==> src/rtl/trainer_pkg.sv <==
// Shared types and board defaults for the logic trainer input front end.
package trainer_pkg;

    typedef enum logic [1:0] {
        MODE_MANUAL    = 2'b00,
        MODE_AUTO_RUN  = 2'b01,
        MODE_AUTO_HOLD = 2'b10
    } trainer_mode_t;

    // 2 ms debounce window and 1 s auto-run step at the 10 MHz board clock
    localparam int DEFAULT_DEBOUNCE_CYCLES = 20000;
    localparam int DEFAULT_AUTO_PERIOD     = 10000000;

endpackage

==> src/rtl/trainer_debounce.sv <==
// Two-flop synchroniser, stability-count debouncer and rising-edge pulse for one raw input.
module trainer_debounce #(
    parameter int DEBOUNCE_CYCLES = 20000
) (
    input  logic clk,
    input  logic rst_n,
    input  logic ena,
    input  logic raw,
    output logic level,
    output logic rise
);

    localparam int CNT_W = $clog2(DEBOUNCE_CYCLES);
    localparam logic [CNT_W-1:0] CNT_MAX = CNT_W'(DEBOUNCE_CYCLES - 1);

    logic             sync1;
    logic             sync2;
    logic             rise_r;
    logic [CNT_W-1:0] cnt;

    // The edge pulse is registered together with the level so both rise on the same edge
    always_ff @(posedge clk or negedge rst_n) begin
        if (!rst_n) begin
            sync1  <= 1'b0;
            sync2  <= 1'b0;
            level  <= 1'b0;
            rise_r <= 1'b0;
            cnt    <= '0;
        end else if (ena) begin
            sync1  <= raw;
            sync2  <= sync1;
            rise_r <= 1'b0;
            if (sync2 == level) begin
                cnt <= '0;
            end else if (cnt == CNT_MAX) begin
                level  <= sync2;
                rise_r <= sync2;
                cnt    <= '0;
            end else begin
                cnt <= cnt + 1'b1;
            end
        end
    end

    assign rise = rise_r & ena;

endmodule

==> src/rtl/trainer_input_conditioner.sv <==
// Produces gate operands a/b from debounced switches or from the auto truth-table sequencer.
module trainer_input_conditioner
    import trainer_pkg::*;
#(
    parameter int DEBOUNCE_CYCLES = DEFAULT_DEBOUNCE_CYCLES,
    parameter int AUTO_PERIOD     = DEFAULT_AUTO_PERIOD
) (
    input  logic       clk,
    input  logic       rst_n,
    input  logic       ena,
    input  logic       sw_a_raw,
    input  logic       sw_b_raw,
    input  logic       btn_mode_raw,
    input  logic       btn_step_raw,
    output logic       a,
    output logic       b,
    output logic [1:0] mode,
    output logic       pattern_tick
);

    localparam int PER_W = $clog2(AUTO_PERIOD);
    localparam logic [PER_W-1:0] PER_MAX = PER_W'(AUTO_PERIOD - 1);

    logic sw_a, sw_b, mode_level, step_level;
    logic sw_a_rise_unused, sw_b_rise_unused, mode_rise, step_rise;

    trainer_mode_t    state;
    logic [1:0]       pattern;
    logic [1:0]       pattern_inc;
    logic [PER_W-1:0] period_cnt;
    logic             tick_r;

    trainer_debounce #(.DEBOUNCE_CYCLES(DEBOUNCE_CYCLES)) u_sw_a (
        .clk(clk), .rst_n(rst_n), .ena(ena), .raw(sw_a_raw),
        .level(sw_a), .rise(sw_a_rise_unused)
    );
    trainer_debounce #(.DEBOUNCE_CYCLES(DEBOUNCE_CYCLES)) u_sw_b (
        .clk(clk), .rst_n(rst_n), .ena(ena), .raw(sw_b_raw),
        .level(sw_b), .rise(sw_b_rise_unused)
    );
    trainer_debounce #(.DEBOUNCE_CYCLES(DEBOUNCE_CYCLES)) u_btn_mode (
        .clk(clk), .rst_n(rst_n), .ena(ena), .raw(btn_mode_raw),
        .level(mode_level), .rise(mode_rise)
    );
    trainer_debounce #(.DEBOUNCE_CYCLES(DEBOUNCE_CYCLES)) u_btn_step (
        .clk(clk), .rst_n(rst_n), .ena(ena), .raw(btn_step_raw),
        .level(step_level), .rise(step_rise)
    );

    assign pattern_inc = pattern + 2'd1;

    // a/b are loaded on the same edge as the pattern so the tick lines up with the visible change
    always_ff @(posedge clk or negedge rst_n) begin
        if (!rst_n) begin
            state      <= MODE_MANUAL;
            pattern    <= 2'b00;
            period_cnt <= '0;
            a          <= 1'b0;
            b          <= 1'b0;
            tick_r     <= 1'b0;
        end else if (ena) begin
            tick_r <= 1'b0;
            case (state)
                MODE_MANUAL: begin
                    if (mode_rise) begin
                        state      <= MODE_AUTO_RUN;
                        pattern    <= 2'b00;
                        period_cnt <= '0;
                        {a, b}     <= 2'b00;
                    end else begin
                        {a, b} <= {sw_a, sw_b};
                    end
                end
                MODE_AUTO_RUN: begin
                    if (mode_rise) begin
                        state      <= MODE_AUTO_HOLD;
                        period_cnt <= '0;
                        {a, b}     <= pattern;
                    end else if (period_cnt == PER_MAX) begin
                        period_cnt <= '0;
                        pattern    <= pattern_inc;
                        {a, b}     <= pattern_inc;
                        tick_r     <= 1'b1;
                    end else begin
                        period_cnt <= period_cnt + 1'b1;
                    end
                end
                MODE_AUTO_HOLD: begin
                    if (mode_rise) begin
                        state  <= MODE_MANUAL;
                        {a, b} <= {sw_a, sw_b};
                    end else if (step_rise) begin
                        pattern <= pattern_inc;
                        {a, b}  <= pattern_inc;
                        tick_r  <= 1'b1;
                    end
                end
                default: state <= MODE_MANUAL;
            endcase
        end
    end

    assign mode         = state;
    assign pattern_tick = tick_r & ena;

endmodule

==> config.mk <==
export PLATFORM = asap7
export DESIGN_NAME = trainer_input_conditioner
export DESIGN_NICKNAME = d
export VERILOG_FILES = /design/src/rtl/trainer_pkg.sv /design/src/rtl/trainer_debounce.sv /design/src/rtl/trainer_input_conditioner.sv
export SDC_FILE = /design/constraint.sdc
export NUM_CORES = 1
export LEC_CHECK = 0
export BUFFER_PORTS_ARGS = -buffer_cell BUFx3_ASAP7_75t_R
export CAP_MARGIN = 10
export CORE_ASPECT_RATIO = 0.7
export CORE_MARGIN = 1
export CORE_UTILIZATION = 30
export CORNER = TC
export DETAILED_ROUTE_END_ITERATION = 10
export PLACE_DENSITY_LB_ADDON = 0.05
export REMOVE_ABC_BUFFERS = 1
export SLEW_MARGIN = 40
export SYNTH_ARGS = -nofsm -noshare
export SYNTH_HDL_FRONTEND = slang
export SYNTH_HIERARCHICAL = 1
export SYNTH_MINIMUM_KEEP_SIZE = 0
export SYNTH_SLANG_ARGS = --single-unit
==> constraint.sdc <==
# times in ps, capacitances in fF
create_clock -name clk -period 480 [get_ports clk]
set_input_delay 48 -clock clk [delete_from_list [all_inputs] [get_ports clk]]
set_output_delay 48 -clock clk [all_outputs]
set_load 0.5 [all_outputs]
==> Word-level counts from Yosys, hierarchy flattened <==
Cells that the tools add are included.
{ "word_totals": {"mem_bits_rw": 0, "elab_cells": 110, "memories": 0, "regBits": 105, "mem_bits_ro": 0, "latchBits": 0, "output_inout_bits": 5, "in_bits": 7} }
{ "classes": {"mux": 42, "reduce_logical": 11, "n_shift": 0, "bitwise": 7, "addsub": 6, "multipliers": 0, "n_lt_le_gt_ge": 0, "eq_ne": 20, "n_div": 0} }
{ "op_table": {"columns": ["operator", "count"], "rows": [
  ["15-bit two-way mux", 8],
  ["24-bit two-way mux", 3],
  ["15-bit by 1-bit adder with 15-bit output (second input constant)", 4],
  ["15-bit == test (second input constant)", 4],
  ["24-bit case mux with 2 select lines", 1],
  ["24-bit by 1-bit adder with 24-bit output (second input constant)", 1],
  ["24-bit == test (second input constant)", 1],
  ["1-bit two-way mux", 18],
  ["3-bit AND reduction", 5],
  ["2-bit two-way mux", 7],
  ["2-bit != test (second input constant)", 7],
  ["2-bit case mux with 3 select lines", 2],
  ["4-bit AND reduction", 2],
  ["7-bit AND reduction", 1],
  ["3-bit != test (second input constant)", 2],
  ["1-bit case mux with 3 select lines", 2],
  ["1-bit == test", 4],
  ["1-bit NOT", 4],
  ["1-bit bitwise AND", 3],
  ["3-bit nonzero test", 1],
  ["2-bit by 1-bit adder with 2-bit output (second input constant)", 1],
  ["2-bit by 1-bit == test with 1-bit output (second input constant)", 1],
  ["2-bit == test (second input constant)", 1],
  ["2-bit zero test", 1],
  ["2 further kinds", 2]
]} }

==> Logic depth before layout (Yosys ltp) <==
Gate-level depths: netlist of run 1.
{ "logic_depth": {"word_depth": 4, "ltp_mapped": 9, "depth_no_buf": 7} }

==> Cells and area by module <==
The synthesis of run 1 kept the hierarchy.
{ "by_module_without_submodules": {"columns": ["mod", "area_per_inst_um2", "seq_area_each_um2", "n_inst", "cells_per_inst"], "rows": [
  ["trainer_debounce", 15.776, 7.203, 4, 108],
  ["trainer_input_conditioner", 31.391, 11.751, 1, 227]
]} }

==> Worst setup path before layout of run 1 <==
No wires, ideal clock.
{ "synth_timing": {"kind": "input port to flip-flop", "from": "in ena", "to": "reg period_cnt[20]", "path_stages": 9, "path_buffers": 3, "arrival_time_ps": 320.6, "path_slack_ps": 141.0, "setup_ps": 18.5, "required_ps": 461.5, "cell_sequence": "BUFx2 -> BUFx2 -> AND2x2 -> INVx1 -> AO211x2 -> BUFx2 -> OR4x1 -> XOR2x2 -> AND2x4"} }
{ "synth_between": {"elab_chain_len": 3, "elab_cells_between_ends": 5, "classes_between": "eq/ne (1); mux (2); bitwise (1); reduce/logical (1)"} }
{ "synth_lines": {"columns": ["item", "line", "rtl"], "rows": [
  ["start, declared", "trainer_input_conditioner.sv:10", "input logic ena,"],
  ["1-bit bitwise AND (*)", "trainer_debounce.sv:45", "assign rise = rise_r & ena;"],
  ["named net mode_rise", "trainer_input_conditioner.sv:25", "logic sw_a_rise_unused, sw_b_rise_unused, mode_rise, step_rise;"],
  ["24-bit two-way mux / 2-bit != test (equally long branches)", null, null],
  ["24-bit case mux with 2 select lines / 3-bit AND reduction (equally long branches)", null, null],
  ["end signal, assigned", "trainer_input_conditioner.sv:85", "period_cnt <= period_cnt + 1'b1;"],
  ["end, declared", "trainer_input_conditioner.sv:30", "logic [PER_W-1:0] period_cnt;"]
]} }
Mark *: on every way through the listed nets, which the timed path passes. The rest lies on a longest branch.
A chain may end at the register's enable or synchronous reset.

==> Final worst setup path of run 1 <==
{ "layout_timing": {"from": "reg period_cnt[3]", "to": "reg period_cnt[19]"} }
{ "layout_between": {"elab_chain_len": 4, "elab_cells_between_ends": 5, "classes_between": "add/sub (1); eq/ne (1); mux (3)"} }
{ "layout_lines": {"columns": ["item", "line", "rtl"], "rows": [
  ["24-bit by 1-bit adder with 24-bit output / 24-bit == test (equally long branches)", "trainer_input_conditioner.sv:85, trainer_input_conditioner.sv:79", null],
  ["24-bit two-way mux (*)", "trainer_input_conditioner.sv:79", "end else if (period_cnt == PER_MAX) begin"],
  ["24-bit two-way mux (*)", "trainer_input_conditioner.sv:75", "if (mode_rise) begin"],
  ["24-bit case mux with 2 select lines (*)", "trainer_input_conditioner.sv:63", "case (state)"]
]} }
Mark *: on every way between the ends. The rest lies on a longest branch, timed or not.

==> results.cfg, run 1 <==
[clock_network]
cts.htree.levels = 3
cts_tree = built
cts_resized = 0
insertion_delay_ps = 70
cts_root_buf = BUFx4
post_cts.repair.setup_buffers = 0
clock_sinks = 105
cts_hold_buf = 4
cts-buffers-inserted = 9
clk_pin_slew_worst_paths_ps = 30
clk_path_buf_depth = 2

[global_route]
grt_overflow = 0
track_usage_pct = 5.931
grt_max_degree = 57
grt_pass1_wl_um = 2934
grt_pass1_vias = 5581

[floorplan]
start_util_pct = 30.36
die_y_um = 16.73
dieArea_sq_um = 385.5
fp.coreArea_sq_um = 306.3
std_cell_rows = 54
ioPinCount = 12
die_w_um = 23.04

[yosys]
syn_inst = 647
ys.warnings.count = 36
avgSynthCellArea_sq_um = 0.1437
synth_area_sq_um = 92.98

[timing]
setup-tns-final_ps = 0
skew_ps = 5.084
fin_crit_ps = 340.1
slew_viol_final = 0
rsz0062_at_grt = no
timing.final.crit_share_pct = 70.86
whs_ps = 8.772
finalWorstSetupSlack_ps = 139.9
setup_violations = 0
timing.final.hold_violations = 0
worst_slew_pin_slew_ps = 131.1
timing.fmax_mhz = 2940
slew_headroom_pct = 59.02

[route]
ant_nets = 0
wl_um = 1849
first_pass_iters = 3
drc = 0
viasPerCell = 7.262
routed-via-count = 6311
wl_per_cell_um = 2.128
drtIter0Drc = 197

[placement]
io_buffers = 11
dp_hpwl_um = 1291
gp_congestion = 0.5291
pre_cts_ws_ps = 115.3

[finish]
nNetsFinal = 764
final_util_pct = 33.48
antenna_cells = 0
final_cell_mix = 105 x DFFASRHQNx1, 105 x TIEHIx1, 67 x INVx1, 44 x AO21x1, 41 x OAI21x1
area_growth_pct = 10.27
drive_gt1_share_pct = 23.26

[worst_setup_path]
worst_path_most_repeated_cell = OR4x1
cp_slowest_cell = DFFASRHQNx1
required_ps = 549
setup.worst_path.end_class = flip-flop
start_kind = flip-flop
cp_cell_sequence = OR5x1, OR4x1, OR4x1, AO21x2, AND2x4
cp_max_fo = 23
worstSetupPathType = reg2reg
worstPathArrival_ps = 409
cpPeakStageDelay_ps = 77
regToRegSetupSlack_ps = 140

[flow_run]
drv_cap = 0

[status]
status = complete, no violations

[power]
p_leak_nw = 78.62
vdd_drop_max_mv = 1.752
p_per_area_nw_per_um2 = 3930

[min_path]
min_path_type = in2reg
==> metrics by stage <==
stage | power (W) | area [sq um] | cells
3_3_place_gp | 0.0002525 | 99.68 | 846
5_1_grt | 0.0004217 | 102.5 | 869
4_1_cts | 0.0004080 | 101.8 | 865
3_5_place_dp | 0.0002530 | 99.68 | 846
6_report | 0.0004029 | 102.5 | 869
2_1_floorplan | 0.0002364 | 95.16 | 723
==> power breakdown <==
part | switching, W | leakage [nW] | internal, W
logic | 0.0000346 | 59.7 | 0.0000210
registers | 0.0000156 | 16.6 | 0.000178
clock network | 0.0000855 | 2.31 | 0.0000681
total | 0.000136 | 78.6 | 0.000267
==> flip-flops by register name, indices dropped and copies added (netlist names), 2 cells and up <==
signal and count:
u_sw_a/cnt 15, u_sw_b/cnt 15, pattern 2, u_btn_mode/cnt 15, mode 2, u_btn_step/cnt 15
period_cnt 24
==> worst paths after layout <==
kind / start / end / cells after the start
hold / removal: sw_b_raw / u_sw_b/sync1 / 3
max in group asynchronous: rst_n / u_btn_step/cnt[7] / 3
min in group asynchronous: rst_n / u_sw_b/cnt[12] / 3
hold reg to reg: a / a / 1
setup / recovery: period_cnt[3] / period_cnt[19] / 5
setup reg to reg: period_cnt[3] / period_cnt[19] / 5
==> routing by layer <==
layer / vias up / routed length (um) / GRT usage (%)
M4: 18 / 89 / 1.899
M2: 3737 / 901 / 15.75
M7: - / 0 / 0
M6: 0 / 0 / 0
M1: 2381 / - / -
M5: 0 / 26 / 1.189
M3: 175 / 832 / 10.38
==> worst max-delay path, delay by kind of cell, from the launching register on <==
kind	cells	cell delay, ps
and+or+nand+nor	4	186
DFF	1	77
AOI/OAI and AO/OA	1	68
==> final cells by class <==
cell class	count	area, sq um
fill	1462	203.7
multi-input combinational	441	47.55
sequential	105	39.80
tie	105	4.593
inverter	72	3.222
tap	108	3.149
timing repair buffer	23	2.391
clock buffer	14	1.750
clock inverter	1	0.07290
No activity file was read; power rests on OpenSTA's default activity.
==> run 2, diff against run 1 <==
--- a/config.mk
+++ b/config.mk
@@ -5,6 +5,7 @@
 export SDC_FILE = /design/constraint.sdc
 export NUM_CORES = 1
 export LEC_CHECK = 0
+export ABC_AREA = 1
 export BUFFER_PORTS_ARGS = -buffer_cell BUFx3_ASAP7_75t_R
 export CAP_MARGIN = 10
 export CORE_ASPECT_RATIO = 0.7
==> constraint.sdc (replaced) <==
# times in ps, capacitances in fF
create_clock -name clk -period 300 [get_ports clk]
set_input_delay 30 -clock clk [delete_from_list [all_inputs] [get_ports clk]]
set_output_delay 30 -clock clk [all_outputs]
set_load 0.5 [all_outputs]
==> run 2 against run 1 <==
Compared with the run above:
- die area up 16%
- clock skew hardly changed
- first-iteration DRC count fell by 54%
- flip-flop and latch count is the same
- global-route usage is 0.065 points higher
- non-clock buffer count grew 33
- clock-buffer cell count fell by 2
- utilization rose by 0.97 points
- total power rose to 2.6 times the previous value
- synthesized area is 18% higher
- register-to-register slack worse by 110 ps
- highest routed layer unchanged
==> results.cfg, run 2 <==
[status]
status = complete, no violations

[timing]
slew_headroom_pct = 72.57
setup_violations = 0
slew_viol_final = 0
fin_crit_ps = 273.0
skew_ps = 5.048
setup-tns-final_ps = 0
finalWorstSetupSlack_ps = 27.01
timing.fmax_mhz = 3663
timing.final.crit_share_pct = 91.00
rsz0062_at_grt = no
worst_slew_pin_slew_ps = 87.78
timing.final.hold_violations = 0

[finish]
layout.cells.most_common = NOR2x1
final_util_pct = 34.45
largest_register_ffs = 24
top_register = period_cnt
antenna_cells = 0
drive_gt1_share_pct = 21.98
area_growth_pct = 12.23
final_cell_mix = 162 x NOR2x1, 105 x DFFASRHQNx1, 105 x TIEHIx1, 100 x NAND2x1, 98 x INVx1
nNetsFinal = 980
fin_cells = 1094

[worst_setup_path]
worstSetupPathType = reg2reg
start_kind = flip-flop
required_ps = 343
setup.worst_path.end_class = flip-flop
cp_max_fo = 5
worstPathArrival_ps = 316
r2r_end = period_cnt[20]
worstReg2RegStart = period_cnt[3]
r2r_cells = 7
regToRegSetupSlack_ps = 27

[clock_network]
cts_root_buf = BUFx8
clk_pin_slew_worst_paths_ps = 21
cts-buffers-inserted = 9
cts.htree.levels = 3
clk_path_buf_depth = 2
cts_tree = built
post_cts.repair.setup_buffers = 0
clock_sinks = 105
insertion_delay_ps = 60

[yosys]
synth_area_sq_um = 109.5
avgSynthCellArea_sq_um = 0.1320
ys.warnings.count = 36
syn_inst = 830

[floorplan]
std_cell_rows = 58
fp.coreArea_sq_um = 356.9
die_w_um = 24.84
start_util_pct = 30.70
dieArea_sq_um = 446.8
ioPinCount = 12
die_y_um = 17.99

[global_route]
grt_pass1_wl_um = 3368
grt_overflow = 0
track_usage_pct = 5.996
grt_pass1_vias = 6206
grt_max_degree = 40

[placement]
io_buffers = 11
pre_cts_ws_ps = 26.69
gp_congestion = 0.5322
dp_hpwl_um = 1588
placedCellCount = 1068

[power]
p_per_area_nw_per_um2 = 8372
p_leak_nw = 84.59
power_w = 0.001029
vdd_drop_max_mv = 2.804

[route]
routed-via-count = 6877
viasPerCell = 6.286
first_pass_iters = 3
ant_nets = 0
wl_um = 2083
drtIter0Drc = 91
wl_per_cell_um = 1.904
drc = 0

[min_path]
min_path_type = in2async

[flow_run]
drv_cap = 0
run 2: cell types whose count changed in the layout (fill, tap and decap cells not counted), sizes merged, moves of 15 or more:
cell and change:
BUF +31, AND4 -16, NAND2 +92, NOR2 +154, NAND3 +29, OR4 -30, OR3 -24, OR2 -15
AOI21 +29, AO21 -21, INV +31, AND3 -25
run 2: worst max-delay path by stage:
stage,startpoint,to,slack [ps],cells past startpoint
floorplan,ena,period_cnt[19],-132,7
finish,period_cnt[3],period_cnt[20],27,7
global placement,period_cnt[3],period_cnt[17],28,8
detailed placement,period_cnt[0],period_cnt[12],27,7
global route,period_cnt[0],period_cnt[12],13,7
CTS,period_cnt[3],period_cnt[16],25,7
run 2: area by class of cell:
type / count / area (sq um)
Fill cell: 1796 / 233.9
Clock inverter: 4 / 0.5978
Clock buffer: 12 / 2.056
Timing Repair Buffer: 56 / 5.409
Sequential cell: 105 / 39.80
Multi-Input combinational cell: 595 / 62.64
Tap cell: 116 / 3.383
Inverter: 101 / 4.461
Tie cell: 105 / 4.593
run 2: power by group:
group          total (W)  leakage (nW)  internal, W  switching [W]
clock           0.000299          3.31     0.000142       0.000157
combinational   0.000358          65.5     0.000147       0.000211
sequential      0.000372          15.8     0.000326      0.0000460
total            0.00103          84.6     0.000615       0.000415
run 2: critical path: stages (launching register included):
cell and delay [ps]:
DFFASRHQNx1 75, NOR2x1 29, NAND2x1 28, NOR2x1 19, NAND2x1 21, OAI21x1 16
OAI21x1 35, OA21x2 31
run 2: what timing repair did:
action                                  4_1_cts  5_1_grt
endpoints found under the hold margin        40       15
hold buffers                                  6        3
endpoints found under the setup margin        0        0
gates resized for setup                       0        0
run 2: stage by stage:
stage,area (sq um),hold WS (ps)
2_1_floorplan,111.5,8.837
3_3_place_gp,119.3,52.46
3_5_place_dp,119.3,52.76
4_1_cts,122.4,0.9465
5_1_grt,122.9,0.4814
6_report,122.9,4.544
run 2: metal layers:
layer / GRT usage (%) / vias up / routed length, um
M7: 0 / - / 0
M6: 0 / 0 / 0
M5: 1.137 / 0 / 26
M4: 1.699 / 21 / 77
M3: 9.584 / 133 / 843
M2: 17.23 / 3926 / 1134
M1: - / 2797 / -
==> run 3, diff against run 2 <==
--- a/config.mk
+++ b/config.mk
@@ -14,6 +14,7 @@
 export CORNER = TC
 export DETAILED_ROUTE_END_ITERATION = 10
 export PLACE_DENSITY_LB_ADDON = 0.05
+export RECOVER_POWER = 25
 export REMOVE_ABC_BUFFERS = 1
 export SLEW_MARGIN = 40
 export SYNTH_ARGS = -nofsm -noshare
==> constraint.sdc (replaced) <==
# times in ps, capacitances in fF
create_clock -name clk -period 330 [get_ports clk]
set_input_delay 33 -clock clk [delete_from_list [all_inputs] [get_ports clk]]
set_output_delay 33 -clock clk [all_outputs]
set_load 0.5 [all_outputs]
==> run 3 against run 2 <==
Compared with the run above:
- clock-buffer cell count shrank 3
- via count is 0.81% lower
- final cell count decreased by 1.5%
- combinational power decreased by 17%
- first-iteration DRC count up 15%
- total power decreased by 13%
==> results.cfg, run 3 (synthesis results as in run 2) <==
[floorplan]
dieArea_sq_um = 446.8
ioPinCount = 12
start_util_pct = 30.70
fp.coreArea_sq_um = 356.9
die_w_um = 24.84
std_cell_rows = 58
die_y_um = 17.99

[clock_network]
post_cts.repair.setup_buffers = 0
cts-buffers-inserted = 9
cts.htree.levels = 3
clk_path_buf_depth = 2
clk_pin_slew_worst_paths_ps = 21
cts_tree = built
cts_root_buf = BUFx8
insertion_delay_ps = 59
clock_sinks = 105

[worst_setup_path]
start_kind = flip-flop
r2r_end = period_cnt[18]
cp_max_fo = 7
startpoint = mode[1]
worstReg2RegStart = mode[1]
r2r_cells = 7
regToRegSetupSlack_ps = 34
cp-endpoint = period_cnt[18]
worstPathArrival_ps = 338
setup.worst_path.end_class = flip-flop
worstSetupPathType = reg2reg
required_ps = 371

[route]
wl_per_cell_um = 1.977
viasPerCell = 6.327
drc = 0
wl_um = 2131
drtIter0Drc = 105
first_pass_iters = 2
ant_nets = 0
routed-via-count = 6821

[timing]
fin_crit_ps = 296.0
whs_ps = 7.249
finalWorstSetupSlack_ps = 33.97
slew_viol_final = 0
timing.final.hold_violations = 0
rsz0062_at_grt = no
timing.final.crit_share_pct = 89.71
slew_headroom_pct = 43.11
worst_slew_pin_slew_ps = 182.0
timing.fmax_mhz = 3378
setup_violations = 0
skew_ps = 4.251

[placement]
gp_congestion = 0.5388
dp_hpwl_um = 1581
io_buffers = 11
place_area_sq_um = 117.9
pre_cts_ws_ps = 32.84

[power]
power.sequential.fraction_pct = 39.0
power_w = 0.0008999
vdd_drop_max_mv = 2.470
swShare_pct = 42.07
p_per_area_nw_per_um2 = 7442
net-switching-power_w = 0.0003786
intPower_w = 0.0005212
p_leak_nw = 80.74
combPwrFrac_pct = 33.0
pwr-share-clk_pct = 28.0

[global_route]
track_usage_pct = 6.047
grt_pass1_wl_um = 3390
grt_max_degree = 39
grt_pass1_vias = 6211
grt_overflow = 0

[min_path]
min_path_type = in2reg

[finish]
nNetsFinal = 964
drive_gt1_share_pct = 20.69
layout.cells.most_common = NOR2x1
final_cell_mix = 162 x NOR2x1, 105 x DFFASRHQNx1, 105 x TIEHIx1, 100 x NAND2x1, 98 x INVx1
fin_area_sq_um = 120.9
area_growth_pct = 10.40
largest_register_ffs = 24
top_register = period_cnt
antenna_cells = 0

[status]
status = complete, no violations

[flow_run]
drv_cap = 0
==> run 3: changes by cell type in the layout (fill, tap and decap cells not counted), sizes merged <==
cell | before | now
BUF | 68 | 49
INV | 104 | 106
CKINVDC | 1 | 2
==> run 3: layer usage <==
metal | track usage, % | vias to the layer above | wire length [um]
M1 | - | 2765 | -
M5 | 1.082 | 0 | 25
M6 | 0 | 0 | 0
M3 | 9.618 | 114 | 857
M2 | 17.61 | 3920 | 1182
M7 | 0 | - | 0
M4 | 1.604 | 22 | 65
==> run 3: final cells by class <==
cell class | instances | area [sq um]
tie cells | 105 | 4.593
flip-flops and latches | 105 | 39.80
fillers | 1765 | 235.9
multi-input cells | 595 | 62.64
repair buffers | 40 | 3.426
clock buffers | 9 | 1.575
clock inverters | 7 | 1.050
inverters | 101 | 4.461
well taps | 116 | 3.383
==> run 3: worst min-delay path by stage <==
stage,startpoint,end,slack (ps),cells after the start
4_1_cts,btn_mode_raw,u_btn_mode/sync1,3,3
3_3_place_gp,rst_n,u_sw_a/cnt[8],50,1
6_report,btn_mode_raw,u_btn_mode/sync1,7,3
2_1_floorplan,rst_n,a,12,0
3_5_place_dp,rst_n,u_sw_a/cnt[8],50,1
5_1_grt,btn_mode_raw,u_btn_mode/sync1,2,3
==> run 3: critical path, cell delays in order, from the launching register on <==
cell         delay [ps]
DFFASRHQNx1          88
AND2x2               38
AOI21x1              38
BUFx3                34
AND3x1               31
NAND2x1              11
XNOR2x2              27
NOR2x1               10
==> run 3: timing repair <==
item,CTS,global route
hold buffers,7,0
endpoints found under the hold margin,33,0
gates resized for setup,0,0
==> run 3: through the flow <==
stage / utilization, % / instances / TNS, ps
5_1_grt: 33.89 / 1078 / 0
4_1_cts: 33.91 / 1078 / 0
3_3_place_gp: 33.03 / 1055 / 0
6_report: 33.89 / 1078 / 0
3_5_place_dp: 33.03 / 1055 / 0
2_1_floorplan: - / 906 / -1986
==> run 3: power groups by stage <==
stage	Combinational (W)	Clock, W	Sequential (W)
after CTS	0.000302	0.000262	0.000352
after floorplan	0.000230	0	0.000354
after global routing	0.000318	0.000273	0.000355
after detailed placement	0.000301	0	0.000359
after global placement	0.000301	0	0.000360
final	0.000297	0.000252	0.000351
